$ cat src/rtl/irq_ctrl_pkg.sv
// ============================================================================
// Module   : irq_ctrl_pkg
// Purpose  : Shared constants for the J1 interrupt controller.
// Revision : 1.0 - initial release
// ============================================================================
`default_nettype none

package irq_ctrl_pkg;

    localparam int          NUM_IRQ     = 8;

    localparam logic [3:0]  IRQ_PENDING = 4'd0;
    localparam logic [3:0]  IRQ_ENABLE  = 4'd1;
    localparam logic [3:0]  IRQ_MODE    = 4'd2;
    localparam logic [3:0]  IRQ_SWTRIG  = 4'd3;
    localparam logic [3:0]  IRQ_ACTIVE  = 4'd4;

    localparam logic [15:0] IRQ_NONE    = 16'h8000;

endpackage

`default_nettype wire

$ cat src/rtl/irq_edge.sv
// ============================================================================
// Module   : irq_edge
// Purpose  : Per-source sampler: optional two-flop synchroniser (IRQ_SYNC_EN),
//            previous-sample flop and rising-edge detect.
// Revision : 1.0 - initial release
// ============================================================================
`default_nettype none

module irq_edge (
    input  logic clk,
    input  logic i_src,
    output logic o_s,
    output logic o_rise
);

    // No reset on these flops: they keep sampling through reset so a source
    // held high across reset never looks like a fresh edge afterwards.
`ifdef IRQ_SYNC_EN
    logic r_sync1;
    logic r_sync2;

    always_ff @(posedge clk) begin
        r_sync1 <= i_src;
        r_sync2 <= r_sync1;
    end

    assign o_s = r_sync2;
`else
    assign o_s = i_src;
`endif

    logic r_prev;

    always_ff @(posedge clk) begin
        r_prev <= o_s;
    end

    assign o_rise = o_s & ~r_prev;

endmodule

`default_nettype wire

$ cat src/rtl/irq_ctrl.sv
// ============================================================================
// Module   : irq_ctrl
// Purpose  : Eight-source interrupt controller for the J1 int_rqst vector with
//            PENDING/ENABLE/MODE/SWTRIG/ACTIVE IO registers.
//            Define IRQ_SYNC_EN to add a two-flop synchroniser per source.
// Revision : 1.0 - initial release
// ============================================================================
`default_nettype none

module irq_ctrl
    import irq_ctrl_pkg::*;
#(
    parameter logic [15:0] BASE_ADDR = 16'h0100
) (
    input  logic        clk,
    input  logic        reset,
    input  logic [7:0]  irq_src,
    input  logic        io_rd,
    input  logic        io_wr,
    input  logic [15:0] io_addr,
    input  logic [15:0] io_dout,
    output logic [15:0] io_din,
    output logic [7:0]  int_rqst
);

    logic [NUM_IRQ-1:0] r_pending;
    logic [NUM_IRQ-1:0] r_enable;
    logic [NUM_IRQ-1:0] r_mode;

    logic [NUM_IRQ-1:0] w_s;
    logic [NUM_IRQ-1:0] w_rise;
    logic [NUM_IRQ-1:0] w_w1c;
    logic [NUM_IRQ-1:0] w_swtrig;
    logic [NUM_IRQ-1:0] w_pending_nxt;
    logic [15:0]        w_active;
    logic               w_hit;
    logic               w_wr;
    logic               w_unused_hi;

    genvar gi;
    generate
        for (gi = 0; gi < NUM_IRQ; gi++) begin : g_src
            irq_edge u_edge (
                .clk    (clk),
                .i_src  (irq_src[gi]),
                .o_s    (w_s[gi]),
                .o_rise (w_rise[gi])
            );
        end
    endgenerate

    assign w_hit       = (io_addr[15:4] == BASE_ADDR[15:4]);
    assign w_wr        = io_wr & w_hit;
    assign w_w1c       = (w_wr && io_addr[3:0] == IRQ_PENDING) ? io_dout[7:0] : '0;
    assign w_swtrig    = (w_wr && io_addr[3:0] == IRQ_SWTRIG)  ? io_dout[7:0] : '0;
    assign w_unused_hi = &{1'b0, io_dout[15:8]};

    // Edge bits: set (rise or software trigger) wins over W1C.
    // Level bits simply track the sampled source.
    assign w_pending_nxt = (r_mode & ((r_pending & ~w_w1c) | w_rise | w_swtrig))
                         | (~r_mode & w_s);

    always_ff @(posedge clk) begin
        if (reset) begin
            r_pending <= '0;
            r_enable  <= '0;
            r_mode    <= '1;
        end else begin
            r_pending <= w_pending_nxt;
            if (w_wr && io_addr[3:0] == IRQ_ENABLE) begin
                r_enable <= io_dout[7:0];
            end
            if (w_wr && io_addr[3:0] == IRQ_MODE) begin
                r_mode <= io_dout[7:0];
            end
        end
    end

    assign int_rqst = r_pending & r_enable;

    // Highest set request wins; later iterations overwrite lower indices.
    always_comb begin
        w_active = IRQ_NONE;
        for (int i = 0; i < NUM_IRQ; i++) begin
            if (int_rqst[i]) begin
                w_active = {13'b0, 3'(i)};
            end
        end
    end

    always_comb begin
        io_din = '0;
        if (io_rd && w_hit) begin
            case (io_addr[3:0])
                IRQ_PENDING: io_din = {8'h00, r_pending};
                IRQ_ENABLE:  io_din = {8'h00, r_enable};
                IRQ_MODE:    io_din = {8'h00, r_mode};
                IRQ_ACTIVE:  io_din = w_active;
                default:     io_din = '0;
            endcase
        end
    end

endmodule

`default_nettype wire

$ cat config.mk
export PLATFORM = asap7
export DESIGN_NAME = irq_ctrl
export DESIGN_NICKNAME = d
export VERILOG_FILES = /design/src/rtl/irq_ctrl_pkg.sv /design/src/rtl/irq_edge.sv /design/src/rtl/irq_ctrl.sv
export SDC_FILE = /design/constraint.sdc
export NUM_CORES = 1
export LEC_CHECK = 0
export BUFFER_PORTS_ARGS = -buffer_cell BUFx4_ASAP7_75t_R
export CAP_MARGIN = 30
export CORE_MARGIN = 2
export CORE_UTILIZATION = 55
export CORNER = BC
export CTS_CLUSTER_SIZE = 24
export DETAILED_ROUTE_END_ITERATION = 12
export GPL_TIMING_DRIVEN = 1
export HOLD_SLACK_MARGIN = 8.0
export PLACE_DENSITY = 0.95
export SYNTH_ARGS = -nofsm -noshare
export SYNTH_HDL_FRONTEND = slang
export SYNTH_HIERARCHICAL = 1
export SYNTH_MINIMUM_KEEP_SIZE = 0
export SYNTH_SLANG_ARGS = --single-unit
$ cat constraint.sdc
# times in ps, capacitances in fF
create_clock -name clk -period 311 [get_ports clk]
set_input_delay 62.2 -clock clk [delete_from_list [all_inputs] [get_ports clk]]
set_output_delay 62.2 -clock clk [all_outputs]
set_load 1 [all_outputs]
==> results of run 1 <==
[worst max path at each step]
stage                 from                       end  slack, ps  depth (start not counted)
5_1_grt         io_addr[1]                 io_din[0]         29                          7
6_report        io_addr[1]                 io_din[0]         31                          7
4_1_cts         io_addr[1]                 io_din[0]         35                          7
2_1_floorplan  io_addr[13]  r_enable[0]$_SDFFE_PP0P_         81                          7
3_3_place_gp    io_addr[1]  r_enable[1]$_SDFFE_PP0P_         25                          7
3_5_place_dp    io_addr[1]  r_enable[7]$_SDFFE_PP0P_         23                          7
[area by class of cell]
cell class	count	area share [%]
well taps	52	4.35
inverters	28	3.51
clock buffers	7	1.92
repair buffers	54	15.7
tie cells	7	0.878
flip-flops and latches	32	26.8
multi-input cells	153	46.9
[where the power goes]
group / internal (mW) / switching, mW
registers: 0.157 / 0.00386
logic: 0.0288 / 0.0238
clock network: 0.0473 / 0.0519
total: 0.233 / 0.0796
[state kept, by name, indices dropped and copies added, names as in the netlist]
signal               count
r_pending                8
r_mode                   8
r_enable                 8
g_src.u_edge/r_prev      8
[layer usage]
metal,up-vias,global-route usage (%),routed length (µm)
M3,180,11.5,290
M2,1111,14.4,240
M7,-,0,0
M1,872,-,-
M6,0,0,0
M4,35,2.34,82
M5,0,2.31,34
[through the flow]
step           std cells  util [%]  setup slack, ps  power (mW)
5_1_grt              333      69.2             29.3       0.320
2_1_floorplan        244         -             81.2       0.201
4_1_cts              333      69.2             34.7       0.312
6_report             333      69.2             30.6       0.313
3_5_place_dp         326      67.8             23.5       0.219
3_3_place_gp         326      67.8             24.9       0.218
[worst max-delay path, delay by kind of cell]
family          cells  cell delay, ps
compound gates      3              53
buf+inv             3              62
simple gates        1              36
[logic make-up (layout without fill, tap and decap cells)]
family          count (synthesis)  count (layout)  share of synthesized area [%]
simple gates                   87              87                           29.5
compound gates                 65              65                           26.8
buf+inv                        52              89                           10.7
flops                          32              32                           32.4
fa+ha+maj                       1               1                          0.456
other cells                     1               7                          0.152
[layout by cell type (no fill, tap or decap), drive strengths merged]
cell type	synthesis	final
MAJ	1	1
AO21	26	26
NOR2	20	20
OA21	9	9
OA211	9	9
AND5	3	3
AOI221	8	8
OR3	1	1
OR2	11	11
AND2	23	23
OR4	4	4
INV	28	28
OA22	1	1
NOR3	1	1
NAND2	18	18
AND3	3	3
AOI21	1	1
OAI22	8	8
TIELO	1	7
AO22	3	3
BUF	24	61
OR5	3	3
DFFHQN	32	32
==> reports/qor.csv, run 1 <==
stage,metric,value,unit
synth,async_flop_share,0,%
timing,worst_pin_slew,103,ps
synth,yosys_warnings,40,
floorplanning,initial_core_util,57.1,%
clock_network,root_buffer,BUFx2,
critical_path,crit_path_end_kind,output port,
critical_path,r2r_end,r_pending[2]$_SDFF_PP0_,
clock_network,clock_latency,37,ps
timing,post-route-period-util,90.1,%
flow_run,maxCapViolCount,0,
pwr,power_leakage,22.3,nW
final_layout,drive_above_1_share,42.0,%
synth,syn_area,28.8,µm²
critical_path,slowest_stage,NAND2x1,
synth,synthCells,238,
worst_hold_path,hold_path.startpoint,irq_src[6],
clock_network,cts_tree,built,
detailed_routing,ant_nets,0,
critical_path,timing.rr.start,r_mode[2]$_SDFFE_PP1P_,
floorplanning,die_width,11.2,µm
floorplanning,die_height,11.2,µm
synth,synthMostInstantiatedCell,DFFHQNx1,
floorplanning,core_area,50.4,µm²
critical_path,r2r_cells,3,
synth,synth_top_area_cell,DFFHQNx1,
place,place_congestion,0.568,
synth,ys_seq_area_share,32.4,%
detailed_routing,wirelength,648,µm
critical_path,critical_path.max_stage_delay,36,ps
grt,grt_pass1_vias,2012,
final_layout,area_growth,21.1,%
detailed_routing,route.detailed.drc,0,
detailed_routing,wire_per_inst,1.95,µm
clock_network,clock-sinks,32,
detailed_routing,num_vias,2198,
grt,grt_overflow,0,
final_layout,register_area,9.33,µm²
synth,synth-main-ff-cell,DFFHQNx1,
synth,synthDominantCellAreaShare,32.4,%
floorplanning,rows,26,
critical_path,crit_required,249,ps
place,postPlaceCellArea,34.2,µm²
final_layout,fill_cells,261,
floorplanning,io_pins,68,
critical_path,start_kind,input port,
timing,rsz0062_at_grt,false,
final_layout,multi_input_area,16.3,µm²
final_layout,n_antenna_cell,0,
detailed_routing,via_per_inst,6.60,
clock_network,cts_buffers,5,
grt,grt_pass1_wl,1010,µm
worst_hold_path,min_path_cells,1,
synth,syn_avg_cell_area,0.121,µm²
final_layout,finalNetCount,325,
detailed_routing,dr.pass1.iters,4,
timing,skew,2.53,ps
clock_network,cts_setup_buffers,0,
floorplanning,die_area,126,µm²
worst_hold_path,min_to,g_src[6].u_edge/r_prev$_DFF_P_,
timing,hold_ws,27.3,ps
detailed_routing,drt_iter0_markers,49,
grt,gr-usage-all-layers,6.27,%
clock_network,cts_resized,0,
critical_path,worstPathCellList,BUFx4 -> INVx1 -> NAND2x1 -> OAI22x1 -> AO22x1 -> OA21x2 -> BUFx4,
worst_hold_path,hp-class,input port to flop,
timing,hold_viol,0,
pwr,powerDensity,8970,nW/µm²
critical_path,cp.arrival,218,ps
clock_network,cts.clk_slew.worst_paths,23,ps
place,hpwl,506,µm
clock_network,ctsHoldBuffers,0,
place,io_buffers,52,
timing,timing.fmax,3570,MHz
final_layout,final_cell_area,34.9,µm²
timing,tns,0,ps
synth,ys_types,29,
timing,maxSlewViolCount,0,
synth,ys_top_cells_by_count,"DFFHQNx1, INVx1, AO21x1",
critical_path,cp_max_fo,11,
synth,ys_ff_latch,32,
pwr,ir_drop,2370,µV
timing,slew_headroom,67.9,%
clock_network,htree_levels,2,
grt,grt_max_degree,19,
synth,synth.area.top_cells,"DFFHQNx1, AO21x1, NOR2x1",
timing,min_period,280,ps
run_status,status,"finished, final reports clean",
critical_path,setup.reg_to_reg.worst_slack,209,ps
critical_path,critPathMostFrequentCell,BUFx4,
critical_path,worst-setup-path-type,input port to output port,
timing,setup_violations,0,
clock_network,clk_path_buf_depth,2,
Note: power is estimated with default switching activity, not from simulation.
==> run 2: changes to the inputs <==
- ABC_AREA: default -> 1
- PLACE_DENSITY: 0.95 -> 0.81
- REMOVE_ABC_BUFFERS: default -> 1
==> reports/qor.csv, run 2 <==
stage,metric,value,unit,change
timing,rsz0062_at_grt,false,,unchanged
detailed_routing,wirelength,601,µm,was 648 µm
timing,worst_pin_slew,75.0,ps,was 103 ps
synth,synth_top_area_cell,DFFHQNx1,,unchanged
critical_path,cp.arrival,207,ps,was 218 ps
critical_path,crit_path_end_kind,output port,,unchanged
clock_network,clk_path_buf_depth,2,,unchanged
synth,synth.area.top_cells,"DFFHQNx1, AOI21x1, OAI21x1",,"was DFFHQNx1, AO21x1, NOR2x1"
timing,min_period,269,ps,was 280 ps
run_status,status,"finished, final reports clean",,unchanged
clock_network,cts_tree,built,,unchanged
clock_network,cts_setup_buffers,0,,unchanged
detailed_routing,wl_m4,42,µm,was 82 µm
clock_network,clock-sinks,32,,unchanged
timing,setup_ws,41.7,ps,was 30.6 ps
grt,grt_overflow,0,,unchanged
critical_path,cp_max_fo,6,,was 11
place,hpwl,496,µm,was 506 µm
floorplanning,rows,27,,was 26
timing,timing.fmax,3710,MHz,was 3570 MHz
place,place_ws,39.9,ps,was 23.5 ps
synth,synthDominantCellAreaShare,30.0,%,was 32.4%
detailed_routing,route.detailed.drc,0,,unchanged
synth,yosys_warnings,40,,unchanged
timing,tns,0,ps,unchanged
synth,syn_avg_cell_area,0.124,µm²,was 0.121 µm²
detailed_routing,ant_nets,0,,unchanged
final_layout,area_growth,19.4,%,was 21.1%
detailed_routing,wl_m2,254,µm,was 240 µm
final_layout,mostFrequentLayoutCells,"BUFx4, INVx1, AOI21x1",,"was BUFx4, DFFHQNx1, INVx1"
grt,grt_pass1_vias,2018,,was 2012
final_layout,finalNetCount,340,,was 325
detailed_routing,dr.pass1.iters,2,,was 4
clock_network,ctsHoldBuffers,0,,unchanged
worst_hold_path,hp-class,input port to flop,,unchanged
detailed_routing,drt_iter0_markers,36,,was 49
floorplanning,core_area,54.3,µm²,was 50.4 µm²
pwr,ir_drop,1660,µV,was 2370 µV
detailed_routing,num_vias,2108,,was 2198
critical_path,start_kind,input port,,unchanged
flow_run,maxCapViolCount,0,,unchanged
synth,ys_types,33,,was 29
timing,skew,3.03,ps,was 2.53 ps
place,place_congestion,0.564,,was 0.568
critical_path,crit_required,249,ps,about the same
floorplanning,io_pins,68,,unchanged
clock_network,cts.clk_slew.worst_paths,24,ps,was 23 ps
timing,hold_ws,27.5,ps,was 27.3 ps
final_layout,n_antenna_cell,0,,unchanged
final_layout,drive_above_1_share,35.0,%,was 42.0%
floorplanning,die_area,133,µm²,was 126 µm²
detailed_routing,wire_per_inst,1.71,µm,was 1.95 µm
synth,synthMostInstantiatedCell,INVx1,,was DFFHQNx1
grt,gr-usage-all-layers,5.74,%,was 6.27%
clock_network,cts_buffers,5,,unchanged
timing,slew_headroom,76.6,%,was 67.9%
detailed_routing,wl_m3,272,µm,was 290 µm
synth,async_flop_share,0,%,unchanged
synth,synth-main-ff-cell,DFFHQNx1,,unchanged
pwr,power_leakage,22.7,nW,was 22.3 nW
clock_network,root_buffer,BUFx2,,unchanged
timing,setup_violations,0,,unchanged
grt,grt_max_degree,17,,was 19
critical_path,worst-setup-path-type,input port to output port,,unchanged
floorplanning,die_height,11.5,µm,was 11.2 µm
final_layout,final_common_cell,BUFx4,,unchanged
timing,maxSlewViolCount,0,,unchanged
floorplanning,initial_core_util,57.3,%,was 57.1%
timing,post-route-period-util,86.6,%,was 90.1%
final_layout,fill_cells,309,,was 261
pwr,powerDensity,8470,nW/µm²,was 8970 nW/µm²
timing,hold_viol,0,,unchanged
clock_network,cts_resized,0,,unchanged
clock_network,clock_latency,38,ps,was 37 ps
detailed_routing,via_per_inst,6.01,,was 6.60
synth,ys_seq_area_share,30.0,%,was 32.4%
pwr,power,315,µW,was 313 µW
clock_network,htree_levels,2,,unchanged
grt,grt_pass1_wl,975,µm,was 1010 µm
floorplanning,die_width,11.5,µm,was 11.2 µm
synth,synthCells,251,,was 238
place,io_buffers,52,,unchanged
synth,ys_ff_latch,32,,unchanged
synth,ys_top_cells_by_count,"INVx1, AOI21x1, DFFHQNx1",,"was DFFHQNx1, INVx1, AO21x1"
synth,syn_area,31.1,µm²,was 28.8 µm²
==> run 2: worst paths after layout <==
| check | cells after the start | slack [ps] | startpoint | to |
|---|---|---|---|---|
| worst max-delay path | 10 | 42 | io_addr[8] | io_din[2] |
| worst min-delay path | 1 | 27 | irq_src[0] | g_src[0].u_edge/r_prev$_DFF_P_ |
| worst max register to register | 3 | 214 | r_mode[0]$_SDFFE_PP1P_ | r_pending[0]$_SDFF_PP0_ |
| worst min register to register | 1 | 37 | r_enable[2]$_SDFFE_PP0P_ | r_enable[2]$_SDFFE_PP0P_ |
==> run 2: cells by family after synthesis <==
| kind of cell | Yosys count | share of synthesized area [%] |
|---|---|---|
| AOI/OAI and AO/OA | 86 | 31.6 |
| buffers and inverters | 64 | 12.3 |
| and+or+nand+nor | 68 | 26.0 |
| other | 1 | 0.140 |
| DFF | 32 | 30.0 |
==> run 2: power breakdown <==
group          switching (mW)  internal, mW  total (mW)
Sequential            0.00268         0.157       0.160
Combinational          0.0319        0.0285      0.0605
Clock                  0.0563        0.0388      0.0950
==> run 2: final cells by class <==
cell class	count	area [µm²]	share of cell area, %
Timing Repair Buffer	52	5.31	14.3
Inverter	44	2.06	5.53
Tap cell	54	1.57	4.23
Clock inverter	1	0.0729	0.196
Tie cell	7	0.306	0.823
Sequential cell	32	9.33	25.1
Clock buffer	7	0.598	1.61
Multi-Input combinational cell	154	17.9	48.3
==> run 2: critical path, cell delays in order <==
cell	delay, ps
BUFx4	16
INVx2	7
NOR2x2	8
NAND2x2	12
NOR3x2	18
NAND2x1	17
AOI21x1	18
INVx2	15
NOR2x1	11
BUFx4	19
==> run 2: per-stage QoR <==
stage / instances / utilization (%) / cell area, µm²
floorplan: 237 / - / 29.6
global placement: 343 / 67.2 / 36.5
detailed placement: 343 / 67.2 / 36.5
CTS: 351 / 68.5 / 37.2
global route: 351 / 68.5 / 37.2
finish: 351 / 68.5 / 37.2
==> run 2: per-layer routing <==
layer / up-vias / GRT usage [%] / part of all wire [%]
M7: - / 0 / 0
M6: 0 / 0 / 0
M5: 0 / 2.13 / 5.2
M4: 34 / 2.29 / 7.0
M3: 91 / 11.0 / 45
M2: 1105 / 12.6 / 42
M1: 878 / - / -
==> run 3: changes to the inputs <==
- CORE_UTILIZATION: 55 -> 50
- PLACE_DENSITY: 0.81 -> 0.74
==> reports/qor.csv, run 3 (synthesized netlist as in run 2, its figures left out) <==
stage,metric,value,unit,change
detailed_routing,num_vias,2127,,was 2108
timing,setup_ws,40.6,ps,was 41.7 ps
timing,min_period,270,ps,was 269 ps
place,dp.cells,345,,was 343
pwr,powerDensity,8680,nW/µm²,was 8470 nW/µm²
clock_network,htree_levels,2,,unchanged
final_layout,final_common_cell,BUFx4,,unchanged
timing,maxSlewViolCount,0,,unchanged
timing,worst_pin_slew,76.8,ps,was 75.0 ps
final_layout,n_antenna_cell,0,,unchanged
final_layout,mostFrequentLayoutCells,"BUFx4, INVx1, AOI21x1",,unchanged
place,hpwl,513,µm,was 496 µm
detailed_routing,wire_per_inst,1.77,µm,was 1.71 µm
clock_network,cts.clk_slew.worst_paths,24,ps,about the same
final_layout,drive_above_1_share,35.0,%,unchanged
pwr,combPwrFrac,18.6,%,was 19.2%
floorplanning,die_width,11.9,µm,was 11.5 µm
timing,hold_viol,0,,unchanged
detailed_routing,route.detailed.drc,0,,unchanged
critical_path,crit_required,249,ps,about the same
timing,rsz0062_at_grt,false,,unchanged
clock_network,ctsHoldBuffers,0,,unchanged
detailed_routing,via_per_inst,6.03,,was 6.01
grt,gr-usage-all-layers,5.67,%,was 5.74%
critical_path,critical_path.max_stage_delay,19,ps,about the same
critical_path,slowest_stage,BUFx4,,unchanged
pwr,power_frac_seq,49.3,%,was 50.6%
detailed_routing,dr.pass1.iters,2,,unchanged
pwr,power_leakage,22.8,nW,was 22.7 nW
clock_network,root_buffer,BUFx2,,unchanged
floorplanning,rows,28,,was 27
clock_network,cts_resized,0,,unchanged
pwr,ir_drop,2450,µV,was 1660 µV
detailed_routing,drt_iter0_markers,46,,was 36
place,postPlaceCellArea,36.6,µm²,was 36.5 µm²
detailed_routing,wirelength,626,µm,was 601 µm
clock_network,clock-sinks,32,,unchanged
critical_path,crit_buf_inv,4,,unchanged
clock_network,cts_tree,built,,unchanged
timing,slew_headroom,76.0,%,was 76.6%
grt,grt_pass1_wl,1010,µm,was 975 µm
critical_path,worst-setup-path-type,input port to output port,,unchanged
run_status,status,"finished, final reports clean",,unchanged
place,io_buffers,52,,unchanged
timing,skew,2.58,ps,was 3.03 ps
critical_path,start_kind,input port,,unchanged
timing,post-route-period-util,86.9,%,was 86.6%
clock_network,clk_path_buf_depth,2,,unchanged
final_layout,layoutNonFillerInstCount,353,,was 351
grt,grt_max_degree,17,,unchanged
critical_path,path_delay_family,simple AND/OR/NAND/NOR gates,,unchanged
place,place_congestion,0.536,,was 0.564
floorplanning,core_area,59.2,µm²,was 54.3 µm²
pwr,power.switching,89.5,µW,was 90.9 µW
floorplanning,io_pins,68,,unchanged
critical_path,cp_max_fo,6,,unchanged
clock_network,cts_setup_buffers,0,,unchanged
grt,grt_pass1_vias,2022,,was 2018
worst_hold_path,hp-class,input port to flop,,unchanged
grt,grt_overflow,0,,unchanged
timing,setup_violations,0,,unchanged
clock_network,clock_latency,37,ps,was 38 ps
place,place_ws,39.8,ps,was 39.9 ps
floorplanning,initial_core_util,52.6,%,was 57.3%
final_layout,final_cell_area,37.3,µm²,was 37.2 µm²
pwr,internal_power,234,µW,was 224 µW
flow_run,maxCapViolCount,0,,unchanged
timing,timing.fmax,3700,MHz,was 3710 MHz
pwr,switching_share,27.6,%,was 28.8%
final_layout,area_growth,19.8,%,was 19.4%
final_layout,finalNetCount,340,,unchanged
floorplanning,die_area,141,µm²,was 133 µm²
floorplanning,die_height,11.9,µm,was 11.5 µm
detailed_routing,ant_nets,0,,unchanged
pwr,clockPowerShare,32.1,%,was 30.2%
critical_path,cp.arrival,208,ps,was 207 ps
critical_path,crit_path_end_kind,output port,,unchanged
critical_path,worstPathCellList,BUFx4 -> INVx2 -> NOR2x2 -> NAND2x2 -> NOR3x2 -> NAND2x1 -> AOI21x1 -> INVx2 -> NOR2x1 -> BUFx4,,unchanged
clock_network,cts_buffers,5,,unchanged
timing,tns,0,ps,unchanged
==> run 3: through the flow <==
stage | power, mW | hold slack [ps] | util [%]
after floorplan | 0.199 | 35.1 | -
after global placement | 0.226 | 36.3 | 61.8
after detailed placement | 0.226 | 37.2 | 61.8
after CTS | 0.326 | 26.9 | 63.1
after global routing | 0.334 | 25.4 | 63.1
final | 0.324 | 27.7 | 63.1
==> run 3: path summary, 6_finish.rpt <==
kind | depth (start not counted) | slack, ps | endpoint | start
worst max-delay path | 10 | 41 | io_din[2] | io_addr[8]
worst min-delay path | 1 | 28 | g_src[3].u_edge/r_prev$_DFF_P_ | irq_src[3]
worst max register to register | 3 | 213 | r_pending[3]$_SDFF_PP0_ | r_mode[3]$_SDFFE_PP1P_
worst min register to register | 1 | 38 | r_enable[2]$_SDFFE_PP0P_ | r_enable[2]$_SDFFE_PP0P_
==> run 3: layout make-up <==
| type | instances | area (µm²) |
|---|---|---|
| inverters | 44 | 2.06 |
| fillers | 358 | 21.9 |
| repair buffers | 52 | 5.31 |
| flip-flops and latches | 32 | 9.33 |
| tie cells | 7 | 0.306 |
| clock inverters | 1 | 0.0729 |
| clock buffers | 7 | 0.671 |
| multi-input cells | 154 | 17.9 |
| well taps | 56 | 1.63 |
==> run 3: layer usage <==
metal	up-vias	GRT usage [%]	routed length (µm)
M1	878	-	-
M6	0	0	0
M7	-	0	0
M3	101	10.9	278
M4	33	2.13	56
M5	0	1.71	32
M2	1115	12.9	258
==> run 3: power groups by stage <==
| stage | clock [mW] | sequential [mW] | combinational [mW] |
|---|---|---|---|
| global placement | 0 | 0.166 | 0.0600 |
| detailed placement | 0 | 0.166 | 0.0604 |
| global route | 0.111 | 0.160 | 0.0634 |
| CTS | 0.106 | 0.160 | 0.0604 |
| finish | 0.104 | 0.160 | 0.0604 |
| floorplan | 0 | 0.165 | 0.0334 |
